## src/rtl/conv_pkg.sv

```systemverilog
// Shared definitions for the 3x3 convolution path.
// Row words pack three pixels: left in the MSBs, right in the LSBs.
package conv_pkg;

  localparam int PIX_W_DEF  = 16;
  localparam int ROW_W      = 3 * PIX_W_DEF;
  localparam int LEFT_MSB   = 47;
  localparam int CENTRE_MSB = 31;
  localparam int RIGHT_MSB  = 15;

endpackage

```

## src/rtl/line_buffer.sv

```systemverilog
// Two-line pixel store {L2, L1}; one shared address.
// Reads are combinational and return the old word on a same-cycle write.
module line_buffer #(
  parameter int DEPTH = 8,
  parameter int WIDTH = 32,
  parameter int AW    = $clog2(DEPTH)
) (
  input  logic             clk,
  input  logic             we,
  input  logic [AW-1:0]    addr,
  input  logic [WIDTH-1:0] wdata,
  output logic [WIDTH-1:0] rdata
);

  logic [WIDTH-1:0] mem [DEPTH];

  assign rdata = mem[addr];

  always_ff @(posedge clk) begin
    if (we) mem[addr] <= wdata;
  end

endmodule

```

## src/rtl/window_gen_3x3.sv

```systemverilog
// Raster pixel stream to 3x3 interior windows.
// Two line buffers plus three row shift registers; one-entry output stage.
module window_gen_3x3
  import conv_pkg::*;
#(
  parameter int PIX_W = PIX_W_DEF,
  parameter int IMG_W = 8,
  parameter int IMG_H = 8
) (
  input  logic               clk,
  input  logic               rst,
  input  logic [PIX_W-1:0]   pix_data,
  input  logic               pix_valid,
  input  logic               pix_sof,
  output logic               pix_ready,
  output logic [3*PIX_W-1:0] im1,
  output logic [3*PIX_W-1:0] im2,
  output logic [3*PIX_W-1:0] im3,
  output logic               win_valid,
  input  logic               win_ready,
  output logic               win_last,
  output logic               frame_done
);

  localparam int CW = $clog2(IMG_W);
  localparam int RW = $clog2(IMG_H);
  localparam logic [CW-1:0] COL_MAX = CW'(IMG_W - 1);
  localparam logic [RW-1:0] ROW_MAX = RW'(IMG_H - 1);

  logic [CW-1:0]      col;
  logic [CW-1:0]      cur_col;
  logic [RW-1:0]      row;
  logic [RW-1:0]      cur_row;
  logic               accept;
  logic               at_eol;
  logic               at_eof;
  logic               is_win;
  logic [PIX_W-1:0]   l1;
  logic [PIX_W-1:0]   l2;
  logic [2*PIX_W-1:0] lb_rd;
  logic [3*PIX_W-1:0] top_sr;
  logic [3*PIX_W-1:0] mid_sr;
  logic [3*PIX_W-1:0] bot_sr;
  logic [3*PIX_W-1:0] top_nx;
  logic [3*PIX_W-1:0] mid_nx;
  logic [3*PIX_W-1:0] bot_nx;

  assign pix_ready = !win_valid || win_ready;
  assign accept    = pix_valid && pix_ready;

  // sof restarts the raster at (0,0) for this pixel
  assign cur_col = pix_sof ? '0 : col;
  assign cur_row = pix_sof ? '0 : row;
  assign at_eol  = cur_col == COL_MAX;
  assign at_eof  = at_eol && (cur_row == ROW_MAX);
  assign is_win  = (cur_row >= RW'(2)) && (cur_col >= CW'(2));

  line_buffer #(
    .DEPTH (IMG_W),
    .WIDTH (2 * PIX_W)
  ) u_line_buffer (
    .clk   (clk),
    .we    (accept),
    .addr  (cur_col),
    .wdata ({l1, pix_data}),
    .rdata (lb_rd)
  );

  assign l2 = lb_rd[2*PIX_W-1:PIX_W];
  assign l1 = lb_rd[PIX_W-1:0];

  assign top_nx = {top_sr[2*PIX_W-1:0], l2};
  assign mid_nx = {mid_sr[2*PIX_W-1:0], l1};
  assign bot_nx = {bot_sr[2*PIX_W-1:0], pix_data};

  always_ff @(posedge clk or posedge rst) begin
    if (rst) begin
      col        <= '0;
      row        <= '0;
      top_sr     <= '0;
      mid_sr     <= '0;
      bot_sr     <= '0;
      im1        <= '0;
      im2        <= '0;
      im3        <= '0;
      win_valid  <= 1'b0;
      win_last   <= 1'b0;
      frame_done <= 1'b0;
    end else begin
      frame_done <= accept && at_eof;
      if (accept) begin
        top_sr <= top_nx;
        mid_sr <= mid_nx;
        bot_sr <= bot_nx;
        if (at_eol) begin
          col <= '0;
          row <= at_eof ? '0 : cur_row + 1'b1;
        end else begin
          col <= cur_col + 1'b1;
          row <= cur_row;
        end
        win_valid <= is_win;
        win_last  <= is_win && at_eof;
        if (is_win) begin
          im1 <= top_nx;
          im2 <= mid_nx;
          im3 <= bot_nx;
        end
      end else if (win_ready) begin
        win_valid <= 1'b0;
        win_last  <= 1'b0;
      end
    end
  end

endmodule
```

## config.mk

```make
export PLATFORM = asap7
export DESIGN_NAME = window_gen_3x3
export DESIGN_NICKNAME = d
export VERILOG_FILES = /design/src/rtl/conv_pkg.sv /design/src/rtl/line_buffer.sv /design/src/rtl/window_gen_3x3.sv
export SDC_FILE = /design/constraint.sdc
export NUM_CORES = 1
export LEC_CHECK = 0
export BUFFER_PORTS_ARGS = -buffer_cell BUFx4_ASAP7_75t_R
export CAP_MARGIN = 20
export CORE_AREA = 1.2 1.2 47.8 29.4
export CORNER = BC
export CTS_CLUSTER_SIZE = 10
export DETAILED_ROUTE_END_ITERATION = 10
export DIE_AREA = 0 0 49 30.6
export HOLD_SLACK_MARGIN = 5.0
export PLACE_DENSITY = 0.48
export SETUP_SLACK_MARGIN = 50.0
export SLEW_MARGIN = 20
export SYNTH_ARGS = -nofsm -noshare
export SYNTH_HDL_FRONTEND = slang
export SYNTH_SLANG_ARGS = --single-unit
```

## constraint.sdc

```tcl
# times in ps, capacitances in fF
create_clock -name clk -period 700 [get_ports clk]
set_input_delay 105 -clock clk [delete_from_list [all_inputs] [get_ports clk]]
set_output_delay 105 -clock clk [all_outputs]
set_load 3 [all_outputs]
```

# After elaboration in Yosys (flattened, before gate mapping)
# Memory sizes are Yosys's and may differ from the RTL's.
# Cells that the tools add are included.
[word_totals]
ff_bits = 249
ram_bits = 256
input_bits = 21
output_inout_bits = 148
word_cells = 37
mem_count = 1
[op_classes]
n_addsub = 2
n_lt_le_gt_ge = 2
n_eq_ne = 2
muxes = 10
reduce_logical = 9
[memory_table]
columns = ["name", "depth", "width", "read_ports", "rd_clocked_by_memory_dff", "write_ports", "line", "text"]
rows = [
  ["u_line_buffer.mem", 8, 32, 1, 0, 1, "line_buffer.sv:15", "logic [WIDTH-1:0] mem [DEPTH];"],
]
[ops]
columns = ["cell", "count"]
rows = [
  ["3-bit two-way mux", 5],
  ["3-bit by 1-bit adder with 3-bit output (second input constant)", 2],
  ["3-bit == test (second input constant)", 2],
  ["3-bit by 2-bit >= comparator with 1-bit output (second input constant)", 2],
  ["1-bit logical AND", 5],
  ["1-bit two-way mux", 5],
  ["2-bit AND reduction", 1],
  ["2-bit nonzero test", 1],
  ["1-bit zero test", 1],
  ["1-bit logical OR", 1],
]

# Depth between registers and ports, before layout
# Gate-level depths: netlist of the first run.
[logic_depth]
ltp_word = 5
depth_mapped = 8
depth_no_buf = 5

# Modules after synthesis
# A second synthesis of the first run with hierarchy kept.
[hier_totals]
hier_cells = 2438
hier_area_um2 = 333.532
[by_module_without_submodules]
columns = ["mod", "n_inst", "cells_each", "area_per_inst_um2", "seq_area_each_um2"]
rows = [
  ["line_buffer", 1, 1337, 169.799, 74.650],
  ["window_gen_3x3", 1, 1101, 163.733, 94.391],
]

# Least setup slack after synthesis of the first run
# Ideal clock, no wire load.
[synth_timing]
path_kind = "input -> register"
start = "input port win_ready"
end = "memory u_line_buffer.mem[2][20]"
setup_ps = 15.1
t_arrival_ps = 245.2
t_required_ps = 684.9
path_slack_ps = 439.8
cell_stages = 8
n_path_buf = 3
path_cell_list = "OR2x2 > BUFx2 > NAND2x1 > OR4x1 > BUFx2 > BUFx3 > NAND2x1 > OA21x2"
[synth_via]
elab_chain_cells = 4
[synth_rtl]
columns = ["element", "line", "text"]
rows = [
  ["from (decl)", "window_gen_3x3.sv:20", "input logic win_ready,"],
  ["1-bit logical OR", "window_gen_3x3.sv:48", "assign pix_ready = !win_valid || win_ready;"],
  ["net pix_ready", "window_gen_3x3.sv:15", "output logic pix_ready,"],
  ["1-bit logical AND", "window_gen_3x3.sv:49", "assign accept = pix_valid && pix_ready;"],
  ["1-bit two-way mux", "line_buffer.sv:20", "if (we) mem[addr] <= wdata;"],
  ["1-bit two-way mux (implied by the code)", "line_buffer.sv:20", ""],
  ["to (decl)", "line_buffer.sv:15", ""],
]
# The timed path passes the listed nets, and every way through them passes these cells.

# Final worst setup path of the first run
[layout_timing]
start = "register col[0]"
end = "memory u_line_buffer.mem[1][0]"
[layout_via]
elab_chain_cells = 1
[layout_rtl]
columns = ["element", "line", "text"]
rows = [
  ["from (decl)", "window_gen_3x3.sv:30", "logic [CW-1:0] col;"],
  ["from (signal assigned)", "window_gen_3x3.sv:99", "col <= cur_col + 1'b1;"],
  ["3-bit two-way mux", "window_gen_3x3.sv:52", "assign cur_col = pix_sof ? '0 : col;"],
]
# No other way between the ends.

==> results of run 1 <==
## cell usage in the layout, fill, tap and decap left out, types with 10 or more instances in the layout
cell type / n
BUFx3_ASAP7_75t_R: 13
OA211x2_ASAP7_75t_R: 23
NOR2x1_ASAP7_75t_R: 184
AO32x1_ASAP7_75t_R: 18
BUFx2_ASAP7_75t_R: 36
DFFHQNx1_ASAP7_75t_R: 256
OAI22x1_ASAP7_75t_R: 39
OA21x2_ASAP7_75t_R: 245
OAI21x1_ASAP7_75t_R: 10
TIEHIx1_ASAP7_75t_R: 249
INVx1_ASAP7_75t_R: 201
BUFx4_ASAP7_75t_R: 168
NAND2x1_ASAP7_75t_R: 244
AOI21x1_ASAP7_75t_R: 57
OR3x1_ASAP7_75t_R: 23
AO222x2_ASAP7_75t_R: 28
AO22x1_ASAP7_75t_R: 13
OR2x2_ASAP7_75t_R: 34
AND2x2_ASAP7_75t_R: 121
DFFASRHQNx1_ASAP7_75t_R: 249
AO21x1_ASAP7_75t_R: 254
BUFx24_ASAP7_75t_R: 53
## sequential cells by signal, summed over array words and instances, names as in the netlist
signal	flops
u_line_buffer.mem	256
im1	48
im2	48
im3	48
bot_sr	32
mid_sr	32
top_sr	32
col	3
row	3
frame_done	1
win_last	1
win_valid	1
## worst min-delay path by stage
stage,from,to,slack [ps],cells past startpoint
after floorplan,bot_sr[18]$_DFFE_PP0P_,bot_sr[18]$_DFFE_PP0P_,40,1
after global placement,bot_sr[16]$_DFFE_PP0P_,bot_sr[16]$_DFFE_PP0P_,41,1
after detailed placement,bot_sr[25]$_DFFE_PP0P_,bot_sr[25]$_DFFE_PP0P_,41,1
after CTS,rst,bot_sr[1]$_DFFE_PP0P_,40,2
after global routing,top_sr[24]$_DFFE_PP0P_,top_sr[24]$_DFFE_PP0P_,42,1
final,top_sr[24]$_DFFE_PP0P_,top_sr[24]$_DFFE_PP0P_,41,1
## layer usage
metal  wire length (um)  vias up  GRT usage  share of wire
M7                    0        -          0              0
M6                    0        0          0              0
M5                  233        0     0.0133          0.029
M4                  732      213     0.0202          0.090
M3                 3450     1169      0.112           0.42
M2                 3730    12300      0.170           0.46
M1                    -     7689          -              -
## power breakdown
part	internal [mW]	switching (mW)	total, mW
combinational	0.968	0.821	1.79
sequential	1.88	0.341	2.22
clock	1.14	0.468	1.61
total	3.99	1.63	5.62
## metrics by stage
stage                     cell area [um^2]  cells
final                                  375   2837
after global routing                   375   2837
after CTS                              374   2830
after detailed placement               346   2736
after global placement                 346   2736
after floorplan                        334   2471
## cell type report
class                      count  area share
tie                          249      0.0290
inverter                     204      0.0239
multi-input combinational   1334       0.348
tap                          258      0.0200
timing repair buffer         193      0.0550
clock buffer                  94      0.0730
sequential                   505       0.450
## kinds of logic after synthesis
family	after synthesis
compound gates	706
buf+inv	383
flops	505
other cells	1
simple gates	628
==> results.yml, run 1 <==
detailed_routing:
  route.final.wire_length_um: 8140
  dr.first_iter.drc_count: 428
  drt_drc_violations_left: 0
  first_pass_iters: 4
  vias_per_cell: 7.53
  drt.antenna.violating_nets: 0
  route.vias.total: 21400
  wl_per_cell_um: 2.87
sta:
  fin_worst_hold_slack_ps: 40.8
  fmaxAchievable_mhz: 2100
  finalSetupTns_ps: 0
  maxSlewViolCount: 0
  final_hold_viol_count: 0
  layout_setup_ws_ps: 223
  setup_viol: 0
  worst_slew_margin_relative_to_its_limit: 0.114
  finalCritPeriodShare: 0.681
  min_period_ps: 477
  grt_setup_unrepaired: "false"
  worst-slew-pin-transition_ps: 283
  final.setup_skew_ps: 9.00
job:
  drv.max_cap_violation_count: 0
global_route:
  number_of_global_route_vias_before_repair: 18900
  grt.overflow.total: 0
  grt_pass1_wl_um: 11900
  gr-usage-all-layers: 0.0641
  grt_max_degree: 100
floorplanning:
  die_h_um: 30.6
  core_region_area_um2: 1290
  num_io_pins: 169
  die_w_um: 49
  floorplan.initialDensity: 0.250
  die_area_um2: 1500
  floorplan.rows: 103
final_layout:
  fin_nets: 2564
  multi_input_comb_area_um2: 131
  post_route_cells_drive_above_1_share: 0.289
  finish.utilization: 0.290
  diodes: 0
  num-fill-cells: 5529
  layout_overhead_on_the_synthesized_area_pct: 16.0
  sequential_cell_area_um2: 169
worst_setup_path:
  setup.worst_path.end: "u_line_buffer.mem[1][0]$_DFFE_PP_"
  worst_path_largest_cell_delay_ps: 112
  start_kind: "flop"
  crit_path_arrival_time_ps: 540
  reg2reg_slack_ps: 223
  path_buf_inv: 2
  crit-reg2reg-capture: "u_line_buffer.mem[1][0]$_DFFE_PP_"
  crit_path_start: "col[0]$_DFFE_PP0P_"
  cp_slowest_cell: "DFFASRHQNx1_ASAP7_75t_R"
  r2r.worst_path.cells: 6
  critPathTopFamily: "simple AND/OR/NAND/NOR gates"
  path_depth: 6
  criticalPathCategory: "flop to flop"
  cp.required_ps: 763
  worst_reg2reg_startpoint: "col[0]$_DFFE_PP0P_"
  worst_path_most_repeated_cell: "AND3x1_ASAP7_75t_R"
  crit_path_cell_trace: "INVx2 -> AND3x1 -> AND3x1 -> BUFx3 -> NOR2x1 -> AO21x1"
  endpoint_class_of_the_critical_path: "flop"
  worstPathMaxFanout: 34
clocking:
  post-cts-setup-buffers: 0
  worst_skew_pair.late_latency_ps: 72
  clock_tree.buffer_depth: 3
  cts_resized: 0
  numCtsBuffers: 56
  clkTransAtPathRegs_ps: 9
  cts.sinks: 505
  hold_buffers: 0
  htree_levels: 2
  ctsRootBufferMaster: "BUFx16f_ASAP7_75t_R"
  cts_tree: "done"
pwr:
  powerDensity_nw_per_um2: 15000
  total_power_mw: 5.62
  max_rail_drop_vdd_mv: 4.48
  power.leakage_nw: 209
synth:
  synth_compound_area_frac: 0.233
  yosys_warnings: 1
  yosys_register_bits: 505
  synth_comb_area_leader: "compound AO/OA/AOI/OAI gates"
  netlist_cell_types: 33
  synth.cell_area_um2: 324
  synth_xor_area_frac: 0
  yosys.area_share.simple: 0.171
  synthAdderAreaFrac: 0
  seq_area_frac_synth: 0.522
  avgSynthCellArea_um2: 0.146
  ys_top_cells_by_count: "DFFHQNx1_ASAP7_75t_R, AO21x1_ASAP7_75t_R, DFFASRHQNx1_ASAP7_75t_R, NAND2x1_ASAP7_75t_R, OA21x2_ASAP7_75t_R"
  synth_top_cell_by_area: "DFFASRHQNx1_ASAP7_75t_R"
  post-synth-top-count-cell: "DFFHQNx1_ASAP7_75t_R"
  syn-instance-count: 2223
  asyncSetResetFlopFracSynth: 0.493
  synth_ff_type: "DFFHQNx1_ASAP7_75t_R"
  portion_of_synthesized_cell_area_occupied_by_the_leading_cell_type: 0.292
  yosys-top-cells-area: "DFFASRHQNx1_ASAP7_75t_R, DFFHQNx1_ASAP7_75t_R, OA21x2_ASAP7_75t_R"
placed_design:
  gp_congestion: 0.552
  placement.io_buffers: 168
  place_hpwl_um: 5320
  dp_slack_ps: 229
min_path:
  min-delay-path-class: "flop to flop"
status:
  result_of_the_run: "finished, final reports clean"
Note: power is estimated with default switching activity, not from simulation.
==> run 2: changes to the inputs <==
- PLACE_DENSITY: 0.48 -> 0.49
- clock period: 700 -> 435 ps (I/O delays scaled with it)
==> results.yml, run 2 (synthesis results as in run 1) <==
status:
  result_of_the_run: "finished, final reports clean"
pwr:
  p_comb_frac: 0.317
  max_rail_drop_vdd_mv: 5.98
  swShare: 0.290
  p_clk_frac: 0.289
  power.leakage_nw: 211
  netSwitchingPower_mw: 2.63
  power.share.sequential: 0.395
  powerDensity_nw_per_um2: 24000
  power.internal_mw: 6.43
final_layout:
  layout_commonest_cell: "DFFHQNx1_ASAP7_75t_R"
  commonest_non_fill_non_tap_cells_in_the_layout: "DFFHQNx1_ASAP7_75t_R, AO21x1_ASAP7_75t_R, DFFASRHQNx1_ASAP7_75t_R, TIEHIx1_ASAP7_75t_R, OA21x2_ASAP7_75t_R"
  post_route_cells_drive_above_1_share: 0.297
  fin_nets: 2589
  layout_overhead_on_the_synthesized_area_pct: 16.6
  largest-register: "u_line_buffer.mem"
  diodes: 0
  largest_reg_flops: 256
floorplanning:
  die_area_um2: 1500
  num_io_pins: 169
  die_h_um: 30.6
  die_w_um: 49
  floorplan.initialDensity: 0.250
  floorplan.rows: 103
  core_region_area_um2: 1290
clocking:
  htree_levels: 2
  clkTransAtPathRegs_ps: 11
  cts.sinks: 505
  ctsRootBufferMaster: "BUFx16f_ASAP7_75t_R"
  cts_tree: "done"
  worst_skew_pair.late_latency_ps: 73
  numCtsBuffers: 56
  clock_tree.buffer_depth: 3
  post-cts-setup-buffers: 0
sta:
  worst_slew_margin_relative_to_its_limit: 0.368
  maxSlewViolCount: 0
  finalSetupTns_ps: 0
  grt_setup_unrepaired: "false"
  finalCritPeriodShare: 0.756
  min_period_ps: 329
  layout_setup_ws_ps: 106
  setup_viol: 0
  final_hold_viol_count: 0
  final.setup_skew_ps: 8.58
  fin_worst_hold_slack_ps: 13.1
  worst-slew-pin-transition_ps: 202
  fmaxAchievable_mhz: 3040
worst_setup_path:
  crit_path_arrival_time_ps: 392
  start_kind: "flop"
  criticalPathCategory: "flop to flop"
  reg2reg_slack_ps: 106
  cp.required_ps: 498
  endpoint_class_of_the_critical_path: "flop"
  r2r.worst_path.cells: 7
  worstPathMaxFanout: 53
detailed_routing:
  dr.first_iter.drc_count: 419
  drt.antenna.violating_nets: 0
  m3WireLength_um: 3380
  first_pass_iters: 4
  wl_per_cell_um: 2.86
  route.final.wire_length_um: 8200
  route.vias.total: 21200
  m4_wire_length_um: 584
  m2_length_um: 4040
  vias_per_cell: 7.41
  drt_drc_violations_left: 0
global_route:
  gr-usage-all-layers: 0.0647
  number_of_global_route_vias_before_repair: 18400
  grt_max_degree: 71
  grt_pass1_wl_um: 11900
  grt.overflow.total: 0
min_path:
  min-delay-path-class: "input pin to asynchronous set/reset pin"
placed_design:
  placement.io_buffers: 168
  place_hpwl_um: 5460
  dp_slack_ps: 106
  gp_congestion: 0.553
job:
  drv.max_cap_violation_count: 0
-- run 2: cell types whose count changed in the layout (fill, tap and decap cells not counted) --
cell	change
INVx5_ASAP7_75t_R	+1
BUFx6f_ASAP7_75t_R	+3
BUFx3_ASAP7_75t_R	+24
BUFx2_ASAP7_75t_R	+4
INVx3_ASAP7_75t_R	-1
BUFx12_ASAP7_75t_R	-1
BUFx16f_ASAP7_75t_R	-3
INVx8_ASAP7_75t_R	+2
-- run 2: final timing paths --
check                                  startpoint                      to
setup reg to reg               col[0]$_DFFE_PP0P_      im2[4]$_DFFE_PP0P_
setup / recovery               col[0]$_DFFE_PP0P_      im2[4]$_DFFE_PP0P_
hold / removal                                rst     im3[42]$_DFFE_PP0P_
hold reg to reg            top_sr[16]$_DFFE_PP0P_  top_sr[16]$_DFFE_PP0P_
max in group asynchronous                     rst     im1[11]$_DFFE_PP0P_
min in group clk                     pix_data[11]  bot_sr[11]$_DFFE_PP0P_
-- run 2: power groups by stage --
stage	clock (mW)	sequential [mW]	combinational [mW]
floorplan	0	3.55	2.19
global placement	0	3.63	2.88
detailed placement	0	3.62	2.88
CTS	2.64	3.58	2.89
global route	2.71	3.62	3.01
finish	2.62	3.58	2.87
-- run 2: metrics by stage --
stage               utilization  instance area [um^2]  instances  total power [mW]
floorplan                     -                   334       2471              5.75
global placement          0.270                   349       2766              6.51
detailed placement        0.270                   349       2766              6.50
CTS                       0.291                   377       2866              9.12
global route              0.291                   377       2866              9.34
finish                    0.291                   377       2866              9.06
-- run 2: area by class of cell --
class | count | area [um^2]
tie cells | 249 | 10.9
clock buffers | 96 | 27.6
clock inverters | 2 | 0.292
fillers | 5742 | 917
flip-flops and latches | 505 | 169
well taps | 258 | 7.52
repair buffers | 218 | 22.1
multi-input cells | 1334 | 131
inverters | 204 | 9.01
-- run 2: routing by layer --
layer  GRT usage  part of all wire  vias up
M7             0                 0        -
M6             0                 0        0
M5        0.0131             0.024        0
M4        0.0166             0.071      191
M3         0.108              0.41      940
M2         0.182              0.49    12400
M1             -                 -     7743
-- run 2: worst max-delay path, cell delays in order (launching register included) --
cell and delay (ps):
DFFASRHQNx1_ASAP7_75t_R 60, BUFx6f_ASAP7_75t_R 31, BUFx3_ASAP7_75t_R 55, NOR2x1_ASAP7_75t_R 20, AO21x1_ASAP7_75t_R 21, AO222x2_ASAP7_75t_R 28, OR3x1_ASAP7_75t_R 42, OA21x2_ASAP7_75t_R 28
-- run 2: what timing repair did --
action	in CTS	in global routing
hold buffers	2	0
gates resized for setup	0	0
endpoints found under the hold margin	12	0
==> run 3: changes to the inputs <==
- clock period: 435 -> 300 ps (I/O delays scaled with it)
==> results.yml, run 3 (synthesis results as in run 1) <==
worst_setup_path:
  endpoint_class_of_the_critical_path: "flop"
  crit_path_cell_trace: "BUFx3 -> BUFx6f -> AND2x4 -> AO21x1 -> AO222x2 -> AOI211x1 -> BUFx3 -> AO21x1"
  worstPathMaxFanout: 28
  cp.required_ps: 355
  worst_path_largest_cell_delay_ps: 42
  crit_path_arrival_time_ps: 301
  r2r.worst_path.cells: 8
  reg2reg_slack_ps: 53
  crit-reg2reg-capture: "mid_sr[7]$_DFFE_PP0P_"
  cp_slowest_cell: "DFFASRHQNx1_ASAP7_75t_R"
  start_kind: "flop"
  worst_reg2reg_startpoint: "col[0]$_DFFE_PP0P_"
  criticalPathCategory: "flop to flop"
detailed_routing:
  route.vias.total: 21400
  route.final.wire_length_um: 8230
  vias_per_cell: 7.25
  drt_drc_violations_left: 0
  wl_per_cell_um: 2.78
  dr.first_iter.drc_count: 468
  drt.antenna.violating_nets: 0
  first_pass_iters: 5
pwr:
  max_rail_drop_vdd_mv: 9.83
  powerDensity_nw_per_um2: 34200
  power.leakage_nw: 220
final_layout:
  largest-register: "u_line_buffer.mem"
  layout.cell_area.non_filler_um2: 387
  layout_commonest_cell: "DFFHQNx1_ASAP7_75t_R"
  finish.utilization: 0.299
  diodes: 0
  largest_reg_flops: 256
  layout_overhead_on_the_synthesized_area_pct: 19.4
  num-fill-cells: 5737
  post_route_cells_drive_above_1_share: 0.323
  fin_nets: 2683
  commonest_non_fill_non_tap_cells_in_the_layout: "DFFHQNx1_ASAP7_75t_R, AO21x1_ASAP7_75t_R, DFFASRHQNx1_ASAP7_75t_R, TIEHIx1_ASAP7_75t_R, OA21x2_ASAP7_75t_R"
sta:
  worst_slew_margin_relative_to_its_limit: 0.502
  finalCritPeriodShare: 0.823
  min_period_ps: 247
  final.setup_skew_ps: 9.19
  maxSlewViolCount: 0
  final_hold_viol_count: 0
  finalSetupTns_ps: 0
  layout_setup_ws_ps: 53.2
  worst-slew-pin-transition_ps: 159
  fin_worst_hold_slack_ps: 15.6
  setup_viol: 0
  grt_setup_unrepaired: "true"
  fmaxAchievable_mhz: 4050
clocking:
  cts.sinks: 505
  clock_tree.buffer_depth: 3
  worst_skew_pair.late_latency_ps: 75
  htree_levels: 2
  numCtsBuffers: 56
  cts_tree: "done"
  ctsRootBufferMaster: "BUFx16f_ASAP7_75t_R"
  clkTransAtPathRegs_ps: 9
global_route:
  grt_max_degree: 69
  grt_pass1_wl_um: 11900
  gr-usage-all-layers: 0.0648
  number_of_global_route_vias_before_repair: 18400
  grt.overflow.total: 0
job:
  drv.max_cap_violation_count: 0
floorplanning:
  core_region_area_um2: 1290
  die_area_um2: 1500
  floorplan.rows: 103
  die_h_um: 30.6
  die_w_um: 49
  num_io_pins: 169
  floorplan.initialDensity: 0.250
placed_design:
  gp_congestion: 0.561
  dp_slack_ps: 32.5
  placement.io_buffers: 168
  place_hpwl_um: 5570
  place_area_um2: 354
status:
  result_of_the_run: "finished, final reports clean"
min_path:
  worst_hold_startpoint: "pix_data[13]"
  min_delay_path_depth: 3
  min-delay-path-class: "input pin to flop"
  hold-path-endpoint: "u_line_buffer.mem[5][13]$_DFFE_PP_"
-- run 3: report_power, final --
part	switching [mW]	internal (mW)	total [mW]
combinational	1.93	2.33	4.26
sequential	0.786	4.39	5.18
clock	1.11	2.66	3.77
-- run 3: how the worst max path moves through the flow --
stage | from | endpoint | slack, ps | cells past startpoint
finish | col[0]$_DFFE_PP0P_ | mid_sr[7]$_DFFE_PP0P_ | 53 | 8
global route | col[0]$_DFFE_PP0P_ | top_sr[11]$_DFFE_PP0P_ | 48 | 7
detailed placement | col[0]$_DFFE_PP0P_ | u_line_buffer.mem[6][30]$_DFFE_PP_ | 32 | 6
floorplan | col[0]$_DFFE_PP0P_ | u_line_buffer.mem[5][17]$_DFFE_PP_ | 88 | 7
CTS | col[1]$_DFFE_PP0P_ | im1[45]$_DFFE_PP0P_ | 51 | 7
global placement | pix_sof | u_line_buffer.mem[2][22]$_DFFE_PP_ | 37 | 6
-- run 3: critical path: cells and delay by family (launching register included) --
family | cells | cell delay [ps]
and+or+nand+nor | 1 | 25
AOI/OAI and AO/OA | 4 | 81
buffers and inverters | 3 | 55
DFF | 1 | 42
-- run 3: repair_timing --
action                                  in CTS  in global routing
endpoints found under the hold margin      183                  0
cloned                                       0                  1
gates resized for setup                     12                 13
endpoints found under the setup margin      54                161
pin swaps                                    2                  4
hold buffers                                45                  0
setup buffers                                4                  2
-- run 3: metal layers --
metal	vias up	GRT usage	routed length, um
M1	7927	-	-
M2	12300	0.179	3990
M3	1012	0.109	3360
M4	195	0.0200	672
M5	0	0.0129	201
M6	0	0	0
M7	-	0	0
-- run 3: stage by stage --
| stage | cells | power, mW |
|---|---|---|
| after floorplan | 2471 | 8.32 |
| after global placement | 2810 | 9.49 |
| after detailed placement | 2810 | 9.48 |
| after CTS | 2953 | 13.3 |
| after global routing | 2956 | 13.6 |
| final | 2956 | 13.2 |
-- run 3: cell type report --
type	count	area (um^2)	share of cell area
tie	249	10.9	0.0282
tap	258	7.52	0.0195
inverter	204	9.04	0.0234
multi-input combinational	1334	131	0.339
clock inverter	2	0.292	0.000754
timing repair buffer	312	31.3	0.0811
sequential	505	169	0.437
clock buffer	92	27.3	0.0705
